<file path="src/rtl/digit_entry_pkg.sv">
// Shared types and constants for the keypad digit-entry stage.
package digit_entry_pkg;

    localparam int DIGIT_W    = 4;
    localparam int NUM_DIGITS = 4;
    localparam int COUNT_W    = 3;
    localparam int CNT_W      = 8;

    localparam logic [DIGIT_W-1:0] KEY_MAX_DIGIT = 4'h9;
    localparam logic [DIGIT_W-1:0] KEY_CLEAR     = 4'hA;
    localparam logic [DIGIT_W-1:0] KEY_BKSP      = 4'hB;

    typedef enum logic [1:0] {
        IDLE,
        DEBOUNCE,
        HELD,
        RELEASE
    } deb_state_e;

    // Index NUM_DIGITS-1 is the leftmost display position.
    typedef logic [NUM_DIGITS-1:0][DIGIT_W-1:0] digits_t;

    // Positions left of the entered digits are blanked.
    function automatic logic [NUM_DIGITS-1:0] blank_mask(input logic [COUNT_W-1:0] count);
        logic [2*NUM_DIGITS-1:0] m;
        m = {{NUM_DIGITS{1'b0}}, {NUM_DIGITS{1'b1}}} << count;
        return m[NUM_DIGITS-1:0];
    endfunction

endpackage

</file>
<file path="src/rtl/digit_entry_debounce.sv">
// Press/release debouncer: emits one accept pulse per stable press, re-arms
// only after a stable release.
module key_debounce
    import digit_entry_pkg::*;
#(
    parameter int DEBOUNCE_TICKS = 20,
    parameter int RELEASE_TICKS  = 20
) (
    input  logic               clk,
    input  logic               reset,
    input  logic               tick,
    input  logic               key_valid,
    input  logic [DIGIT_W-1:0] key_code,
    output logic               accept,
    output logic [DIGIT_W-1:0] accept_code
);

    localparam logic [CNT_W-1:0] DB_LIM  = CNT_W'(DEBOUNCE_TICKS);
    localparam logic [CNT_W-1:0] REL_LIM = CNT_W'(RELEASE_TICKS);

    deb_state_e         state_q, state_d;
    logic [CNT_W-1:0]   cnt_q, cnt_d;
    logic [DIGIT_W-1:0] code_q, code_d;

    always_ff @(posedge clk) begin
        if (reset) begin
            state_q <= IDLE;
            cnt_q   <= '0;
            code_q  <= '0;
        end else begin
            state_q <= state_d;
            cnt_q   <= cnt_d;
            code_q  <= code_d;
        end
    end

    // Limit checks use the updated count so a limit of 1 accepts/re-arms at once.
    always_comb begin
        state_d = state_q;
        cnt_d   = cnt_q;
        code_d  = code_q;
        if (tick) begin
            unique case (state_q)
                IDLE: begin
                    if (key_valid) begin
                        code_d  = key_code;
                        cnt_d   = CNT_W'(1);
                        state_d = (cnt_d == DB_LIM) ? HELD : DEBOUNCE;
                    end
                end
                DEBOUNCE: begin
                    if (!key_valid) begin
                        state_d = IDLE;
                        cnt_d   = '0;
                    end else begin
                        if (key_code != code_q) begin
                            code_d = key_code;
                            cnt_d  = CNT_W'(1);
                        end else begin
                            cnt_d  = cnt_q + CNT_W'(1);
                        end
                        if (cnt_d == DB_LIM) state_d = HELD;
                    end
                end
                HELD: begin
                    if (!key_valid) begin
                        cnt_d   = CNT_W'(1);
                        state_d = (cnt_d == REL_LIM) ? IDLE : RELEASE;
                    end
                end
                RELEASE: begin
                    if (key_valid) begin
                        state_d = HELD;
                    end else begin
                        cnt_d = cnt_q + CNT_W'(1);
                        if (cnt_d == REL_LIM) state_d = IDLE;
                    end
                end
                default: state_d = IDLE;
            endcase
            if (state_d == IDLE) cnt_d = '0;
        end
    end

    // Entering HELD from RELEASE is a bounce, not a new press.
    always_comb begin
        accept      = !reset && (state_d == HELD) &&
                      (state_q == IDLE || state_q == DEBOUNCE);
        accept_code = code_d;
    end

endmodule

</file>
<file path="src/rtl/digit_entry.sv">
// Keypad entry register: digits shift in from the right, with clear and
// backspace editing, feeding a 4-digit display with a blanking mask.
module digit_entry
    import digit_entry_pkg::*;
#(
    parameter int DEBOUNCE_TICKS = 20,
    parameter int RELEASE_TICKS  = 20
) (
    input  logic                  clk,
    input  logic                  reset,
    input  logic                  tick,
    input  logic                  key_valid,
    input  logic [DIGIT_W-1:0]    key_code,
    output logic [DIGIT_W-1:0]    digit1,
    output logic [DIGIT_W-1:0]    digit2,
    output logic [DIGIT_W-1:0]    digit3,
    output logic [DIGIT_W-1:0]    digit4,
    output logic [NUM_DIGITS-1:0] blank,
    output logic [COUNT_W-1:0]    entry_count,
    output logic                  key_event,
    output logic [DIGIT_W-1:0]    key_last
);

    logic               accept;
    logic [DIGIT_W-1:0] accept_code;

    digits_t            digits_q, digits_d;
    logic [COUNT_W-1:0] count_q, count_d;
    logic               key_event_q, key_event_d;
    logic [DIGIT_W-1:0] key_last_q, key_last_d;

    key_debounce #(
        .DEBOUNCE_TICKS(DEBOUNCE_TICKS),
        .RELEASE_TICKS (RELEASE_TICKS)
    ) u_debounce (
        .clk        (clk),
        .reset      (reset),
        .tick       (tick),
        .key_valid  (key_valid),
        .key_code   (key_code),
        .accept     (accept),
        .accept_code(accept_code)
    );

    always_ff @(posedge clk) begin
        if (reset) begin
            digits_q    <= '0;
            count_q     <= '0;
            key_event_q <= 1'b0;
            key_last_q  <= '0;
        end else begin
            digits_q    <= digits_d;
            count_q     <= count_d;
            key_event_q <= key_event_d;
            key_last_q  <= key_last_d;
        end
    end

    always_comb begin
        digits_d    = digits_q;
        count_d     = count_q;
        key_event_d = accept;
        key_last_d  = key_last_q;
        if (accept) begin
            key_last_d = accept_code;
            if (accept_code <= KEY_MAX_DIGIT) begin
                // Once full, the leftmost digit falls off.
                digits_d = {digits_q[NUM_DIGITS-2:0], accept_code};
                if (count_q < COUNT_W'(NUM_DIGITS)) count_d = count_q + COUNT_W'(1);
            end else if (accept_code == KEY_CLEAR) begin
                digits_d = '0;
                count_d  = '0;
            end else if (accept_code == KEY_BKSP) begin
                if (count_q != '0) begin
                    digits_d = {{DIGIT_W{1'b0}}, digits_q[NUM_DIGITS-1:1]};
                    count_d  = count_q - COUNT_W'(1);
                end
            end
        end
    end

    assign digit1      = digits_q[3];
    assign digit2      = digits_q[2];
    assign digit3      = digits_q[1];
    assign digit4      = digits_q[0];
    assign entry_count = count_q;
    assign blank       = blank_mask(count_q);
    assign key_event   = key_event_q;
    assign key_last    = key_last_q;

endmodule

</file>
<file path="config.mk">
export PLATFORM = ihp-sg13g2
export DESIGN_NAME = digit_entry
export DESIGN_NICKNAME = d
export VERILOG_FILES = /design/src/rtl/digit_entry_pkg.sv /design/src/rtl/digit_entry_debounce.sv /design/src/rtl/digit_entry.sv
export SDC_FILE = /design/constraint.sdc
export NUM_CORES = 1
export LEC_CHECK = 0
export BUFFER_PORTS_ARGS = -buffer_cell sg13g2_buf_2
export CORE_MARGIN = 35
export CORE_UTILIZATION = 60
export DETAILED_ROUTE_END_ITERATION = 10
export PLACE_DENSITY = 0.82
export SYNTH_ARGS = -nofsm -noshare
export SYNTH_HDL_FRONTEND = slang
export SYNTH_SLANG_ARGS = --single-unit
</file>
<file path="constraint.sdc">
create_clock -name clk -period 4.2 [get_ports clk]
set_input_delay 0.84 -clock clk [delete_from_list [all_inputs] [get_ports clk]]
set_output_delay 0.84 -clock clk [all_outputs]
set_load 0.005 [all_outputs]
</file>
After elaboration in Yosys (flattened, before gate mapping)
Index checks and enable logic that the tools add are counted.
{"block": "totals", "regBits": 38, "n_memories": 0, "in_bits": 8, "mem_bits_rw": 0, "latchBits": 0, "wordCells": 74, "mem_bits_ro": 0, "out_inout_bits": 28}
{"block": "op_classes", "mul": 0, "eq_ne": 13, "shift": 1, "muxes": 33, "n_bitwise": 0, "n_reduce_logical": 12, "magnitude_cmp": 2, "div_mod_pow": 0, "n_addsub": 3}
{"cell": "2-to-1 mux 8 bit", "n": 9}
{"cell": "2-to-1 mux 16 bit", "n": 4}
{"cell": "one-hot mux 8 bit (4 select lines)", "n": 1}
{"cell": "equality test 8 x 5 -> 1 bit (second input constant)", "n": 2}
{"cell": "2-to-1 mux 2 bit", "n": 8}
{"cell": "2-to-1 mux 4 bit", "n": 4}
{"cell": "2-to-1 mux 3 bit", "n": 5}
{"cell": "inequality test 3 x 2 -> 1 bit (second input constant)", "n": 3}
{"cell": "nonzero test 3 bit", "n": 3}
{"cell": "adder 8 x 1 -> 8 bit (second input constant)", "n": 1}
{"cell": "equality test 4 bit (second input constant)", "n": 2}
{"cell": "one-hot mux 2 bit (4 select lines)", "n": 1}
{"cell": "one-hot mux 4 bit (2 select lines)", "n": 1}
{"cell": "AND reduction 4 bit", "n": 2}
{"cell": "equality test 2 bit (second input constant)", "n": 3}
{"cell": "<= comparator 4 bit (second input constant)", "n": 1}
{"cell": "zero test 2 bit", "n": 2}
{"cell": "inequality test 4 bit", "n": 1}
{"cell": "<< shifter 4 x 3 -> 4 bit (first input constant)", "n": 1}
{"cell": "adder 3 x 1 -> 3 bit (second input constant)", "n": 1}
{"cell": "less-than comparator 3 bit (second input constant)", "n": 1}
{"cell": "AND reduction 3 bit", "n": 1}
{"cell": "subtractor 3 x 1 -> 3 bit (second input constant)", "n": 1}
{"cell": "equality test 2 x 1 -> 1 bit (second input constant)", "n": 1}
{"cell": "4 further kinds", "n": 5}

Longest topological paths before layout
{"block": "logic_depth", "ltp_word": 15, "ltp_mapped": 10, "ltp_nobuf": 6}

Hierarchy
From an unflattened synthesis, not the netlist that was laid out.
{"block": "unflattened", "hier_cells": 279, "hier_area_um2": 4385.3}
{"module": "digit_entry", "seq_area_each_um2": 1175.7, "cells_each": 167, "instances": 1, "area_per_inst_um2": 2696.2}
{"module": "key_debounce", "seq_area_each_um2": 685.8, "cells_each": 112, "instances": 1, "area_per_inst_um2": 1689.2}

Least setup slack after synthesis
Ideal clock, no wire load.
{"block": "synth_path", "kind": "input-to-reg", "from": "in key_code[3]", "to": "reg digits_q, in the netlist digit3[0]", "cell_stages": 8, "t_required_ns": 4.072, "t_arrival_ns": 1.963, "setup_ns": 0.128, "path_buffers": 2, "path_slack_ns": 2.109, "cell_sequence": "xor2_1 > nor4_2 > nand3_1 > buf_4 > nor4_2 > buf_8 > nor2_2 > nor3_2"}
{"block": "synth_between", "elab_chain_cells": 15, "word_cells_on_any_way": 27, "cone_classes": "1 x order compare; 5 x eq/ne; 16 x mux; 5 x reduce/logical"}
{"element": "from (decl)", "line_no": "digit_entry.sv:13", "text": "input logic [DIGIT_W-1:0] key_code,"}
{"element": "inequality test 4 bit", "line_no": "digit_entry_debounce.sv:56", "text": "if (key_code != code_q) begin"}
{"element": "2-to-1 mux 8 bit", "line_no": "digit_entry_debounce.sv:56"}
{"element": "2-to-1 mux 8 bit", "line_no": "digit_entry_debounce.sv:52", "text": "if (!key_valid) begin"}
{"element": "2-to-1 mux 8 bit", "line_no": "digit_entry_debounce.sv:43", "text": "unique case (state_q)"}
{"element": "2-to-1 mux 8 bit", "line_no": "digit_entry_debounce.sv:42", "text": "if (tick) begin"}
{"element": "equality test 8 x 5 -> 1 bit", "line_no": "digit_entry_debounce.sv:62", "text": "if (cnt_d == DB_LIM) state_d = HELD;"}
{"element": "2-to-1 mux 2 bit", "line_no": "digit_entry_debounce.sv:62"}
{"element": "2-to-1 mux 2 bit", "line_no": "digit_entry_debounce.sv:52"}
{"element": "one-hot mux 2 bit (4 select lines)", "line_no": "digit_entry_debounce.sv:43"}
{"element": "2-to-1 mux 2 bit (2 in a row)", "line_no": "digit_entry_debounce.sv:42"}
{"element": "equality test 2 bit", "line_no": "digit_entry_debounce.sv:87", "text": "accept = !reset && (state_d == HELD) &&"}
{"element": "logical AND 1 bit (2 in a row)", "line_no": "digit_entry_debounce.sv:87"}
{"element": "AND reduction 3 bit (no line)"}
{"element": "to (signal assigned)", "line_no": "digit_entry.sv:52", "text": "digits_q <= digits_d;"}
{"element": "to (decl)", "line_no": "digit_entry.sv:27", "text": "digits_t digits_q, digits_d;"}
Several ways; a longest one is shown, not always the timed one. The select of a mux whose other input is x is not followed.
A chain may end at the register's enable or synchronous reset.

Worst setup path in the final report
{"block": "layout_path", "from": "in key_code[3]", "to": "reg digits_q, in the netlist digit1[2]"}
Same word-level chain as after synthesis.

==> results.sh <==
export IMPL_status="finished, final reports clean"
export IMPL_die_x_um=152
export IMPL_slew_viol_final=0
export IMPL_vias=2036
export IMPL_htreeDepth=3
export IMPL_first_global_vias=2055
export IMPL_synth_seq_cells=38
export IMPL_cts_buffer_depth=2
export IMPL_antenna_found_initial=0
export IMPL_fillCellCount=334
export IMPL_cp_slowest_cell="nand3_1"
export IMPL_synth_distinct_cells=36
export IMPL_switching_power_uw=107
export IMPL_drive_gt1_frac=0.192
export IMPL_synth_area_leaders="dfrbpq_1, a21oi_1, a221oi_1"
export IMPL_clk_latency_ns=0.22
export IMPL_drv_fanout=0
export IMPL_dr_pass1_iters=4
export IMPL_fmax_mhz=377
export IMPL_die_h_um=152
export IMPL_avgSynthCellArea_um2=15.9
export IMPL_required_ns=4.29
export IMPL_postCtsSetupBuffers=0
export IMPL_drcViolationCount=0
export IMPL_grt_start_max_net_pins=9
export IMPL_p_per_area_nw_per_um2=146
export IMPL_critPathMaxFanout=8
export IMPL_fin_crit_sh=0.631
export IMPL_ys_seq_area_frac=0.456
export IMPL_avgViaCountPerCell=6.02
export IMPL_initial_core_util=0.627
export IMPL_cp_slowest_stage_delay_ns=0.41
export IMPL_fin_util=0.724
export IMPL_seq_power_share=0.717
export IMPL_well_tap_count=0
export IMPL_grt_pass1_wl_um=12500
export IMPL_crit_path_start_kind="primary input"
export IMPL_die_area_um2=23300
export IMPL_routed_wl_um=7980
export IMPL_synthTopCellsByCount="dfrbpq_1, a21oi_1, nand2_1"
export IMPL_syn2layout_area_growth_pct=15.6
export IMPL_tritoncts="done"
export IMPL_power_total_uw=691
export IMPL_synth_cell_area_um2=4080
export IMPL_rows=21
export IMPL_irDropWorstVdd_mv=1.18
export IMPL_p_clk_frac=0.233
export IMPL_p_comb_frac=0.050
export IMPL_n_antenna_cell=0
export IMPL_cp_cell_sequence="buf_2, xor2_1, nor4_2, nand3_1, nor4_2, buf_1, buf_1, nand3_1, a21oi_1"
export IMPL_yosysTopAreaCell="dfrbpq_1"
export IMPL_worstSetupPathType="in -> reg"
export IMPL_skew_ns=0.00480
export IMPL_nets=346
export IMPL_postSynthCellCount=256
export IMPL_synth_flop_cell="dfrbpq_1"
export IMPL_io_pin_count=36
export IMPL_clock_sinks=38
export IMPL_slew_headroom=0.858
export IMPL_synth_top_area_frac=0.456
export IMPL_clk_pin_slew_ns=0.04
export IMPL_yosysMostFrequentCell="dfrbpq_1"
export IMPL_core_region_area_um2=6520
export IMPL_cap_viol_max_count=0
export IMPL_design_area_um2=4720
export IMPL_p_leak_nw=130
export IMPL_grtUsageTotal=0.0462
export IMPL_tightest_slew_ns=0.356
export IMPL_grt_ovfl_total=0
export IMPL_hold_path_class="reg -> reg"
export IMPL_placed_area_um2=4580
export IMPL_post_drt_wl_per_cell_um=23.6
export IMPL_initialDrtViolationCount=175
export IMPL_rsz0062_at_grt="no"
export IMPL_cts_buffers=9
export IMPL_hold_buffers=0
export IMPL_post_cts_resized=0
export IMPL_hold_viol=0
export IMPL_synth_warnings=1
export IMPL_p_sw_frac=0.155
export IMPL_setup_viol=0
export IMPL_cp_end_kind="flop"
export IMPL_finalSetupTns_ns=0
export IMPL_final_antenna_net_count=0
export IMPL_port_buffers=35
export IMPL_intPower_uw=583
export IMPL_worst_ep_arrival_time_ns=2.74
export IMPL_dp_hpwl_um=6300
export IMPL_cts_root_buf="buf_4"
export IMPL_min_period_ns=2.65
export IMPL_place_congestion=0.508
stage by stage:
stage          worst slack, ns  hold WS [ns]  cells
4_1_cts                   1.59         0.308    338
3_3_place_gp              1.53         0.285    327
6_report                  1.55         0.304    338
2_1_floorplan             2.11         0.269    293
3_5_place_dp              1.36         0.296    327
5_1_grt                   1.43         0.328    338
layout by cell type, fill, tap and decap left out, types with 13 or more instances in the layout:
master / synthesis / layout
dfrbpq_1: 38 / 38
a221oi_1: 14 / 14
nor2_1: 19 / 19
a21oi_1: 25 / 25
inv_1: 11 / 13
nand2_1: 23 / 23
buf_1: 4 / 15
buf_2: 2 / 35
tiehi: 1 / 38
o21ai_1: 22 / 22
cells by family (layout without fill, tap and decap cells):
logic type / Yosys count / after routing / share of synthesized area
flip-flops: 38 / 38 / 0.456
AO/OA/AOI/OAI: 68 / 68 / 0.175
buffers and inverters: 27 / 72 / 0.0640
other: 1 / 38 / 0.00178
AND/OR/NAND/NOR: 115 / 115 / 0.276
multiplexers: 3 / 3 / 0.0133
XOR/XNOR: 4 / 4 / 0.0142
critical path: cells and delay by family:
kind,cells,cell delay [ns]
AND/OR/NAND/NOR,4,1.13
buffers and inverters,3,0.55
AO/OA/AOI/OAI,1,0.09
XOR/XNOR,1,0.11
state kept, by name, indices dropped and copies added, names as in the netlist, 2 cells and up:
signal	count
entry_count	3
digit1	4
u_debounce.code_q	4
u_debounce.state_q	2
u_debounce.cnt_q	8
digit2	4
digit3	4
digit4	4
key_last	4
area by class of cell:
cell class                      count  area [um^2]  area share
Clock buffer                        9          131      0.0277
Inverter                           11         59.9      0.0127
Multi-Input combinational cell    190         1950       0.414
Timing Repair Buffer               50          426      0.0904
Sequential cell                    38         1860       0.395
Tie cell                           38          276      0.0585
Clock inverter                      2         10.9     0.00231
metal layers:
metal / part of all wire / routed length, um / GRT usage
Metal2: 0.50 / 4000 / 0.114
Metal3: 0.46 / 3700 / 0.0746
Metal4: 0.035 / 280 / 0
Metal5: 0 / 0 / 0
power by group through the flow:
stage                     clock network (mW)  registers [mW]  logic (mW)
after floorplan                            0           0.500      0.0261
after global placement                     0           0.501      0.0325
after detailed placement                   0           0.501      0.0331
after CTS                              0.168           0.495      0.0333
after global routing                   0.182           0.495      0.0386
final                                  0.161           0.495      0.0346
worst paths after layout:
path,start,endpoint,slack (ns),cells after the start
worst min register to register,key_last[2]$_SDFFE_PP0P_,key_last[2]$_SDFFE_PP0P_,0.30,2
worst min-delay path,key_last[2]$_SDFFE_PP0P_,key_last[2]$_SDFFE_PP0P_,0.30,2
worst max register to register,u_debounce.code_q[3]$_SDFF_PP0_,digit1[2]$_SDFFE_PP0P_,2.00,8
worst max-delay path,key_code[3],digit1[2]$_SDFFE_PP0P_,1.55,9
No activity file was read; power rests on OpenSTA's default activity.
